--- config.mk ---
export PLATFORM = asap7
export DESIGN_NAME = dma_frame_buffer_ctrl_flat
export DESIGN_NICKNAME = d
export VERILOG_FILES = /design/src/rtl/dma_frame_buffer_ctrl_pkg.sv /design/src/rtl/dma_frame_buffer_ctrl_if.sv /design/src/rtl/dma_buf_ring_addr.sv /design/src/rtl/dma_frame_buffer_ctrl.sv /design/src/flat_wrapper.sv
export SDC_FILE = /design/constraint.sdc
export NUM_CORES = 1
export LEC_CHECK = 0
export ABC_AREA = 0
export BUFFER_PORTS_ARGS = -buffer_cell BUFx2_ASAP7_75t_R
export CAP_MARGIN = 10
export CORE_MARGIN = 2
export CORE_UTILIZATION = 58
export CORNER = TC
export CTS_CLUSTER_DIAMETER = 10
export DETAILED_ROUTE_END_ITERATION = 10
export PLACE_DENSITY = 0.79
export SYNTH_ARGS = -nofsm -noshare
export SYNTH_HDL_FRONTEND = slang
export SYNTH_HIERARCHICAL = 1
export SYNTH_MINIMUM_KEEP_SIZE = 0
export SYNTH_SLANG_ARGS = --single-unit
--- constraint.sdc ---
# times in ps, capacitances in fF
create_clock -name sys_clk_i -period 540 [get_ports sys_clk_i]
set_input_delay 54 -clock sys_clk_i [delete_from_list [all_inputs] [get_ports sys_clk_i]]
set_output_delay 54 -clock sys_clk_i [all_outputs]
set_load 0.5 [all_outputs]
--- src/rtl/dma_frame_buffer_ctrl_pkg.sv ---
// Shared constants and FSM encoding for the video write DMA frame-buffer manager.
package dma_frame_buffer_ctrl_pkg;

    localparam int unsigned FBC_ADDR_WIDTH    = 32;
    localparam int unsigned FBC_BUF_IDX_WIDTH = 3;
    localparam int unsigned FBC_CNT_WIDTH     = 16;

    typedef enum logic [1:0] {
        ST_IDLE     = 2'd0,
        ST_WAIT_SOF = 2'd1,
        ST_ACTIVE   = 2'd2
    } fbc_state_e;

endpackage

--- src/rtl/dma_frame_buffer_ctrl_if.sv ---
// Control, status and buffer-address FIFO signals of the frame-buffer manager.
interface dma_frame_buffer_ctrl_if
    import dma_frame_buffer_ctrl_pkg::*;
#(
    parameter int unsigned ADDR_WIDTH    = FBC_ADDR_WIDTH,
    parameter int unsigned BUF_IDX_WIDTH = FBC_BUF_IDX_WIDTH,
    parameter int unsigned CNT_WIDTH     = FBC_CNT_WIDTH
);
    logic                     enable_i;
    logic [ADDR_WIDTH-1:0]    base_addr_i;
    logic [ADDR_WIDTH-1:0]    stride_i;
    logic [BUF_IDX_WIDTH-1:0] num_buffers_i;
    logic                     frame_start_i;
    logic                     frame_end_i;
    logic                     int_clear_i;
    logic                     buff_addr_fifo_full_i;
    logic [ADDR_WIDTH-1:0]    wr_addr_o;
    logic [BUF_IDX_WIDTH-1:0] buf_idx_o;
    logic                     buff_addr_fifo_wen_o;
    logic [ADDR_WIDTH-1:0]    buff_addr_fifo_data_o;
    logic                     interrupt_o;
    logic [CNT_WIDTH-1:0]     drop_count_o;
    logic [CNT_WIDTH-1:0]     frame_error_count_o;

    // Processor / video path side
    modport master (
        output enable_i, base_addr_i, stride_i, num_buffers_i,
        output frame_start_i, frame_end_i, int_clear_i, buff_addr_fifo_full_i,
        input  wr_addr_o, buf_idx_o, buff_addr_fifo_wen_o, buff_addr_fifo_data_o,
        input  interrupt_o, drop_count_o, frame_error_count_o
    );

    // Controller side
    modport slave (
        input  enable_i, base_addr_i, stride_i, num_buffers_i,
        input  frame_start_i, frame_end_i, int_clear_i, buff_addr_fifo_full_i,
        output wr_addr_o, buf_idx_o, buff_addr_fifo_wen_o, buff_addr_fifo_data_o,
        output interrupt_o, drop_count_o, frame_error_count_o
    );

endinterface

--- src/rtl/dma_buf_ring_addr.sv ---
// Buffer ring pointer: latches base/stride/size on load, steps index and address on advance.
module dma_buf_ring_addr
    import dma_frame_buffer_ctrl_pkg::*;
#(
    parameter int unsigned ADDR_WIDTH    = FBC_ADDR_WIDTH,
    parameter int unsigned BUF_IDX_WIDTH = FBC_BUF_IDX_WIDTH
) (
    input  logic                     sys_clk_i,
    input  logic                     rstn_i,
    input  logic                     load_i,
    input  logic                     advance_i,
    input  logic [ADDR_WIDTH-1:0]    base_i,
    input  logic [ADDR_WIDTH-1:0]    stride_i,
    input  logic [BUF_IDX_WIDTH-1:0] num_i,
    output logic [BUF_IDX_WIDTH-1:0] idx_o,
    output logic [ADDR_WIDTH-1:0]    addr_o
);

    logic [ADDR_WIDTH-1:0]    base_q;
    logic [ADDR_WIDTH-1:0]    stride_q;
    logic [BUF_IDX_WIDTH-1:0] last_idx_q;

    // Ring size 0 behaves as a single buffer, so the last index is 0 in both cases.
    logic [BUF_IDX_WIDTH-1:0] last_idx_c;
    assign last_idx_c = (num_i == '0) ? '0 : num_i - BUF_IDX_WIDTH'(1);

    // Configuration latch and ring stepping; the address is accumulated, not multiplied.
    always_ff @(posedge sys_clk_i or negedge rstn_i) begin
        if (!rstn_i) begin
            base_q     <= '0;
            stride_q   <= '0;
            last_idx_q <= '0;
            idx_o      <= '0;
            addr_o     <= '0;
        end else if (load_i) begin
            base_q     <= base_i;
            stride_q   <= stride_i;
            last_idx_q <= last_idx_c;
            idx_o      <= '0;
            addr_o     <= base_i;
        end else if (advance_i) begin
            if (idx_o == last_idx_q) begin
                idx_o  <= '0;
                addr_o <= base_q;
            end else begin
                idx_o  <= idx_o + BUF_IDX_WIDTH'(1);
                addr_o <= addr_o + stride_q;
            end
        end
    end

endmodule

--- src/rtl/dma_frame_buffer_ctrl.sv ---
// Frame-buffer manager: rotates the write DMA through a DDR buffer ring and
// publishes each completed buffer to the address FIFO with an interrupt.
module dma_frame_buffer_ctrl
    import dma_frame_buffer_ctrl_pkg::*;
#(
    parameter int unsigned ADDR_WIDTH    = FBC_ADDR_WIDTH,
    parameter int unsigned BUF_IDX_WIDTH = FBC_BUF_IDX_WIDTH,
    parameter int unsigned CNT_WIDTH     = FBC_CNT_WIDTH
) (
    input  logic                     sys_clk_i,
    input  logic                     rstn_i,
    dma_frame_buffer_ctrl_if.slave   bus
);

    fbc_state_e state_q, state_d;

    logic load_c;
    logic commit_c;
    logic drop_c;
    logic error_c;

    logic [ADDR_WIDTH-1:0]    ring_addr;
    logic [BUF_IDX_WIDTH-1:0] ring_idx;

    logic                  wen_q;
    logic [ADDR_WIDTH-1:0] fifo_data_q;
    logic                  irq_q;
    logic [CNT_WIDTH-1:0]  drop_cnt_q;
    logic [CNT_WIDTH-1:0]  err_cnt_q;

    dma_buf_ring_addr #(
        .ADDR_WIDTH    (ADDR_WIDTH),
        .BUF_IDX_WIDTH (BUF_IDX_WIDTH)
    ) u_ring (
        .sys_clk_i (sys_clk_i),
        .rstn_i    (rstn_i),
        .load_i    (load_c),
        .advance_i (commit_c),
        .base_i    (bus.base_addr_i),
        .stride_i  (bus.stride_i),
        .num_i     (bus.num_buffers_i),
        .idx_o     (ring_idx),
        .addr_o    (ring_addr)
    );

    // FSM state register
    always_ff @(posedge sys_clk_i or negedge rstn_i) begin
        if (!rstn_i) begin
            state_q <= ST_IDLE;
        end else begin
            state_q <= state_d;
        end
    end

    // Next state and per-cycle frame events
    always_comb begin
        state_d  = state_q;
        load_c   = 1'b0;
        commit_c = 1'b0;
        drop_c   = 1'b0;
        error_c  = 1'b0;
        unique case (state_q)
            ST_IDLE: begin
                if (bus.enable_i) begin
                    load_c  = 1'b1;
                    state_d = ST_WAIT_SOF;
                end
            end
            ST_WAIT_SOF: begin
                if (bus.frame_start_i) begin
                    state_d = ST_ACTIVE;
                end else if (!bus.enable_i) begin
                    state_d = ST_IDLE;
                end
            end
            ST_ACTIVE: begin
                if (bus.frame_end_i) begin
                    // A full FIFO leaves the ring in place so the next frame overwrites it.
                    commit_c = !bus.buff_addr_fifo_full_i;
                    drop_c   = bus.buff_addr_fifo_full_i;
                    if (bus.frame_start_i) begin
                        state_d = ST_ACTIVE;
                    end else if (bus.enable_i) begin
                        state_d = ST_WAIT_SOF;
                    end else begin
                        state_d = ST_IDLE;
                    end
                end else if (bus.frame_start_i) begin
                    error_c = 1'b1;
                end
            end
            default: state_d = ST_IDLE;
        endcase
    end

    // FIFO strobe/data, interrupt level and event counters
    always_ff @(posedge sys_clk_i or negedge rstn_i) begin
        if (!rstn_i) begin
            wen_q       <= 1'b0;
            fifo_data_q <= '0;
            irq_q       <= 1'b0;
            drop_cnt_q  <= '0;
            err_cnt_q   <= '0;
        end else begin
            wen_q <= commit_c;
            if (commit_c) begin
                fifo_data_q <= ring_addr;
            end
            if (commit_c) begin
                irq_q <= 1'b1;
            end else if (bus.int_clear_i) begin
                irq_q <= 1'b0;
            end
            if (drop_c) begin
                drop_cnt_q <= drop_cnt_q + CNT_WIDTH'(1);
            end
            if (error_c) begin
                err_cnt_q <= err_cnt_q + CNT_WIDTH'(1);
            end
        end
    end

    assign bus.wr_addr_o             = ring_addr;
    assign bus.buf_idx_o             = ring_idx;
    assign bus.buff_addr_fifo_wen_o  = wen_q;
    assign bus.buff_addr_fifo_data_o = fifo_data_q;
    assign bus.interrupt_o           = irq_q;
    assign bus.drop_count_o          = drop_cnt_q;
    assign bus.frame_error_count_o   = err_cnt_q;

endmodule

--- src/flat_wrapper.sv ---
// flat-port wrapper written by rule: the top's interface ports become plain ports
module dma_frame_buffer_ctrl_flat import dma_frame_buffer_ctrl_pkg::*;
#(
    parameter int unsigned ADDR_WIDTH    = FBC_ADDR_WIDTH,
    parameter int unsigned BUF_IDX_WIDTH = FBC_BUF_IDX_WIDTH,
    parameter int unsigned CNT_WIDTH     = FBC_CNT_WIDTH
)
  (sys_clk_i, rstn_i, bus_enable_i, bus_base_addr_i, bus_stride_i, bus_num_buffers_i, bus_frame_start_i, bus_frame_end_i, bus_int_clear_i, bus_buff_addr_fifo_full_i, bus_wr_addr_o, bus_buf_idx_o, bus_buff_addr_fifo_wen_o, bus_buff_addr_fifo_data_o, bus_interrupt_o, bus_drop_count_o, bus_frame_error_count_o);
  dma_frame_buffer_ctrl_if #(.ADDR_WIDTH(ADDR_WIDTH), .BUF_IDX_WIDTH(BUF_IDX_WIDTH), .CNT_WIDTH(CNT_WIDTH)) bus_i ();
  input  logic sys_clk_i;
  input  logic rstn_i;
  input wire logic [$bits(bus_i.enable_i)-1:0] bus_enable_i;
  input wire logic [$bits(bus_i.base_addr_i)-1:0] bus_base_addr_i;
  input wire logic [$bits(bus_i.stride_i)-1:0] bus_stride_i;
  input wire logic [$bits(bus_i.num_buffers_i)-1:0] bus_num_buffers_i;
  input wire logic [$bits(bus_i.frame_start_i)-1:0] bus_frame_start_i;
  input wire logic [$bits(bus_i.frame_end_i)-1:0] bus_frame_end_i;
  input wire logic [$bits(bus_i.int_clear_i)-1:0] bus_int_clear_i;
  input wire logic [$bits(bus_i.buff_addr_fifo_full_i)-1:0] bus_buff_addr_fifo_full_i;
  output wire logic [$bits(bus_i.wr_addr_o)-1:0] bus_wr_addr_o;
  output wire logic [$bits(bus_i.buf_idx_o)-1:0] bus_buf_idx_o;
  output wire logic [$bits(bus_i.buff_addr_fifo_wen_o)-1:0] bus_buff_addr_fifo_wen_o;
  output wire logic [$bits(bus_i.buff_addr_fifo_data_o)-1:0] bus_buff_addr_fifo_data_o;
  output wire logic [$bits(bus_i.interrupt_o)-1:0] bus_interrupt_o;
  output wire logic [$bits(bus_i.drop_count_o)-1:0] bus_drop_count_o;
  output wire logic [$bits(bus_i.frame_error_count_o)-1:0] bus_frame_error_count_o;
  assign bus_i.enable_i = bus_enable_i;
  assign bus_i.base_addr_i = bus_base_addr_i;
  assign bus_i.stride_i = bus_stride_i;
  assign bus_i.num_buffers_i = bus_num_buffers_i;
  assign bus_i.frame_start_i = bus_frame_start_i;
  assign bus_i.frame_end_i = bus_frame_end_i;
  assign bus_i.int_clear_i = bus_int_clear_i;
  assign bus_i.buff_addr_fifo_full_i = bus_buff_addr_fifo_full_i;
  assign bus_wr_addr_o = bus_i.wr_addr_o;
  assign bus_buf_idx_o = bus_i.buf_idx_o;
  assign bus_buff_addr_fifo_wen_o = bus_i.buff_addr_fifo_wen_o;
  assign bus_buff_addr_fifo_data_o = bus_i.buff_addr_fifo_data_o;
  assign bus_interrupt_o = bus_i.interrupt_o;
  assign bus_drop_count_o = bus_i.drop_count_o;
  assign bus_frame_error_count_o = bus_i.frame_error_count_o;
  dma_frame_buffer_ctrl #(.ADDR_WIDTH(ADDR_WIDTH), .BUF_IDX_WIDTH(BUF_IDX_WIDTH), .CNT_WIDTH(CNT_WIDTH)) u_core (.sys_clk_i(sys_clk_i), .rstn_i(rstn_i), .bus(bus_i));
endmodule
==> results.toml <==
[run_status]
status = "finished clean"

[sta]
setup_viol = 0
min_period_over_period_pct = 78.4
slew_violations = 0
rsz0062_at_grt = "no"
slew_headroom_pct = 1.26
min_period_ps = 423
tightest_slew_ps = 316
fin_setup_tns_ps = 0
clock.fmax_mhz = 2360
skew_ps = 6.55
hold_violations = 0

[power]
swShare_pct = 40.4
ir_drop_uv = 4970
power_frac_comb_pct = 52.6
p_per_area_nw_per_um2 = 11400
p_clk_share_pct = 15.9
switching_power_mw = 0.865
leakage_nw = 126
power_frac_seq_pct = 31.5
power.internal_mw = 1.28

[synthesis]
synth_top_area_share_pct = 42.3
ys_seq_area_share_pct = 42.3
synth_cells = 1065
yosys_warnings = 34
synthTopCellsByArea = "DFFASRHQNx1 (42%), AO21x1 (7.6%), NOR2x1 (6.1%), XNOR2x2 (4.2%), INVx1 (3.6%)"
synth-seq-cells = 170
async_reset_ff_share_pct = 100
synth_area_per_cell_um2 = 0.143
yosysUniqueCellTypes = 44
ys.flop_type = "DFFASRHQNx1"
synth_area_leader_cell = "DFFASRHQNx1"
netlist_area_um2 = 152

[drt]
wl_mm = 3.54
wire_per_inst_um = 2.18
drt_iter0_markers = 321
vias_per_cell = 7.21
drc_errors = 0
drtPass1Iterations = 4
antenna_left = 0
m4_length_um = 464
wl_m3_mm = 1.69
wl_m2_mm = 1.26
vias = 11701

[global_route]
grt-ovfl-total = 0
grt_max_degree = 160
track_usage_pct = 10.2
grt_pass1_wl_mm = 5.49
first_global_vias = 10497

[hold_path]
hold_class = "in -> reg"
worstHoldStart = "bus_stride_i[28]"

[layout]
layout.cells.most_common = "BUFx2"
post-route-util_pct = 73.0
layout_common_cells = "BUFx2 (278), DFFASRHQNx1 (170), TIEHIx1 (170), AO21x1 (132), INVx1 (126)"
finalNonFillerCells = 1622
num_antenna_cells = 0
n_fill_cell = 1303
postLayoutCellArea_um2 = 188
nets = 1566
syn_to_final_growth_pct = 23.3
layout-drive-gt1-share_pct = 38.0

[floorplan]
dieArea_um2 = 408
core_um2 = 257
ioPinCount = 175
rows = 59
start_util_pct = 59.2
die_h_um = 20.2
die_w_um = 20.2

[flow_run]
drv_cap = 0

[critical_path]
required_ps = 618
startpoint = "u_core/state_q[1]$_DFFE_PN0P_"
arrival_ps = 502
ff2ff_setup_slack_ps = 117
end_kind = "flip-flop"
start_kind = "flip-flop"
crit_path_top_delay_cell = "NOR2x1"
reg2reg_from = "u_core/state_q[1]$_DFFE_PN0P_"
setup.worst_path.class = "reg -> reg"
cpPeakStageDelay_ps = 116
crit_chain = "AND3x1 > BUFx10 > NOR2x1 > AO222x2 > AO21x1"
critPathMaxFanout = 159

[place]
place_area_um2 = 173
portBuffers = 174
dp_hpwl_mm = 2.56
dpl.cell_count = 1484
gp_congestion = 0.600

[clock_tree]
cts_tree = "built"
cts_resized = 0
clk_pin_slew_ps = 20
htree_num_levels = 4
clk_latency_ps = 87
root_buffer = "BUFx4"
clk_path_buf_depth = 2
cts_sinks = 170
numCtsBuffers = 17
worst paths after layout:
path                            cells past startpoint                                                to
min in group asynchronous                           4  u_core/bus.buff_addr_fifo_data_o[25]$_DFFE_PN0P_
worst min-delay path                                3            u_core/u_ring/stride_q[28]$_DFFE_PN0P_
worst max register to register                      5              u_core/u_ring/addr_o[21]$_DFFE_PN0P_
max in group asynchronous                           6               u_core/u_ring/addr_o[0]$_DFFE_PN0P_
worst min register to register                      1              u_core/u_ring/base_q[13]$_DFFE_PN0P_
worst max-delay path                                5              u_core/u_ring/addr_o[21]$_DFFE_PN0P_
flip-flops by register name (all words and copies together), names as in the netlist:
register,count
u_core/state_q,2
u_core/u_ring/stride_q,32
u_core/u_ring/addr_o,32
u_core/u_ring/last_idx_q,3
u_core/u_ring/idx_o,3
u_core/bus.frame_error_count_o,16
u_core/bus.buff_addr_fifo_data_o,32
u_core/u_ring/base_q,32
u_core/bus.drop_count_o,16
u_core/bus.buff_addr_fifo_wen_o,1
u_core/bus.interrupt_o,1
cell type report:
cell class,instances,area [µm²],share of cell area [%]
clock buffers,18,3.57,1.90
clock inverters,14,3.18,1.69
inverters,126,5.51,2.94
multi-input cells,718,78.4,41.7
flip-flops and latches,170,64.4,34.3
well taps,118,3.44,1.83
tie cells,170,7.44,3.96
repair buffers,288,21.8,11.6
metal layers:
| layer | GRT usage, % | vias to the layer above | part of all wire [%] |
|---|---|---|---|
| M7 | 0 | - | 0 |
| M3 | 19.8 | 841 | 48 |
| M5 | 2.78 | 0 | 3.5 |
| M6 | 0 | 0 | 0 |
| M2 | 23.1 | 6503 | 36 |
| M4 | 4.38 | 105 | 13 |
| M1 | - | 4252 | - |
cell families (layout without fill, tap and decap cells):
logic type	count (synthesis)	in the layout	share of synthesized area, %
other	2	170	0.0575
and+or+nand+nor	317	317	18.8
AOI/OAI and AO/OA	284	284	20.6
buffers and inverters	175	446	6.14
xor gates and xnor gates	92	92	9.87
DFF	170	170	42.3
adders and majority gates	25	25	2.20
what timing repair did:
action | 4_1_cts | 5_1_grt
endpoints found under the hold margin | 133 | 32
setup buffers | 0 | 0
hold buffers | 73 | 32
critical path, delay by kind of cell (launching register included):
family | cells | cell delay, ps
and+or+nand+nor | 2 | 157
AOI/OAI and AO/OA | 2 | 98
DFF | 1 | 80
buffers and inverters | 1 | 50
power groups by stage:
stage | combinational (mW) | clock (mW) | sequential [mW]
after floorplan | 0.939 | 0 | 0.642
after detailed placement | 1.10 | 0 | 0.681
after global placement | 1.09 | 0 | 0.679
after CTS | 1.12 | 0.343 | 0.675
final | 1.13 | 0.342 | 0.675
after global routing | 1.18 | 0.354 | 0.685
synthesized netlist by cell type, types with 18 or more instances:
cell and count:
AO21x1 132, AO221x1 18, OA211x2 27, BUFx2 38, XNOR2x1 19, NAND2x1 49
XNOR2x2 40, NOR2x1 106, OR4x1 21, OAI21x1 20, OR3x1 28, OR2x2 31
DFFASRHQNx1 170, OA21x2 28, AND2x2 47, XOR2x2 33, INVx1 126, MAJx2 24
stage by stage:
step	setup WS [ps]	hold slack, ps	total power [mW]
after floorplan	132	32.8	1.58
after global routing	100	-0.276	2.22
after global placement	130	56.3	1.77
after CTS	118	0.00422	2.14
after detailed placement	124	56.2	1.78
final	117	4.49	2.14
No activity file was read; power rests on OpenSTA's default activity.
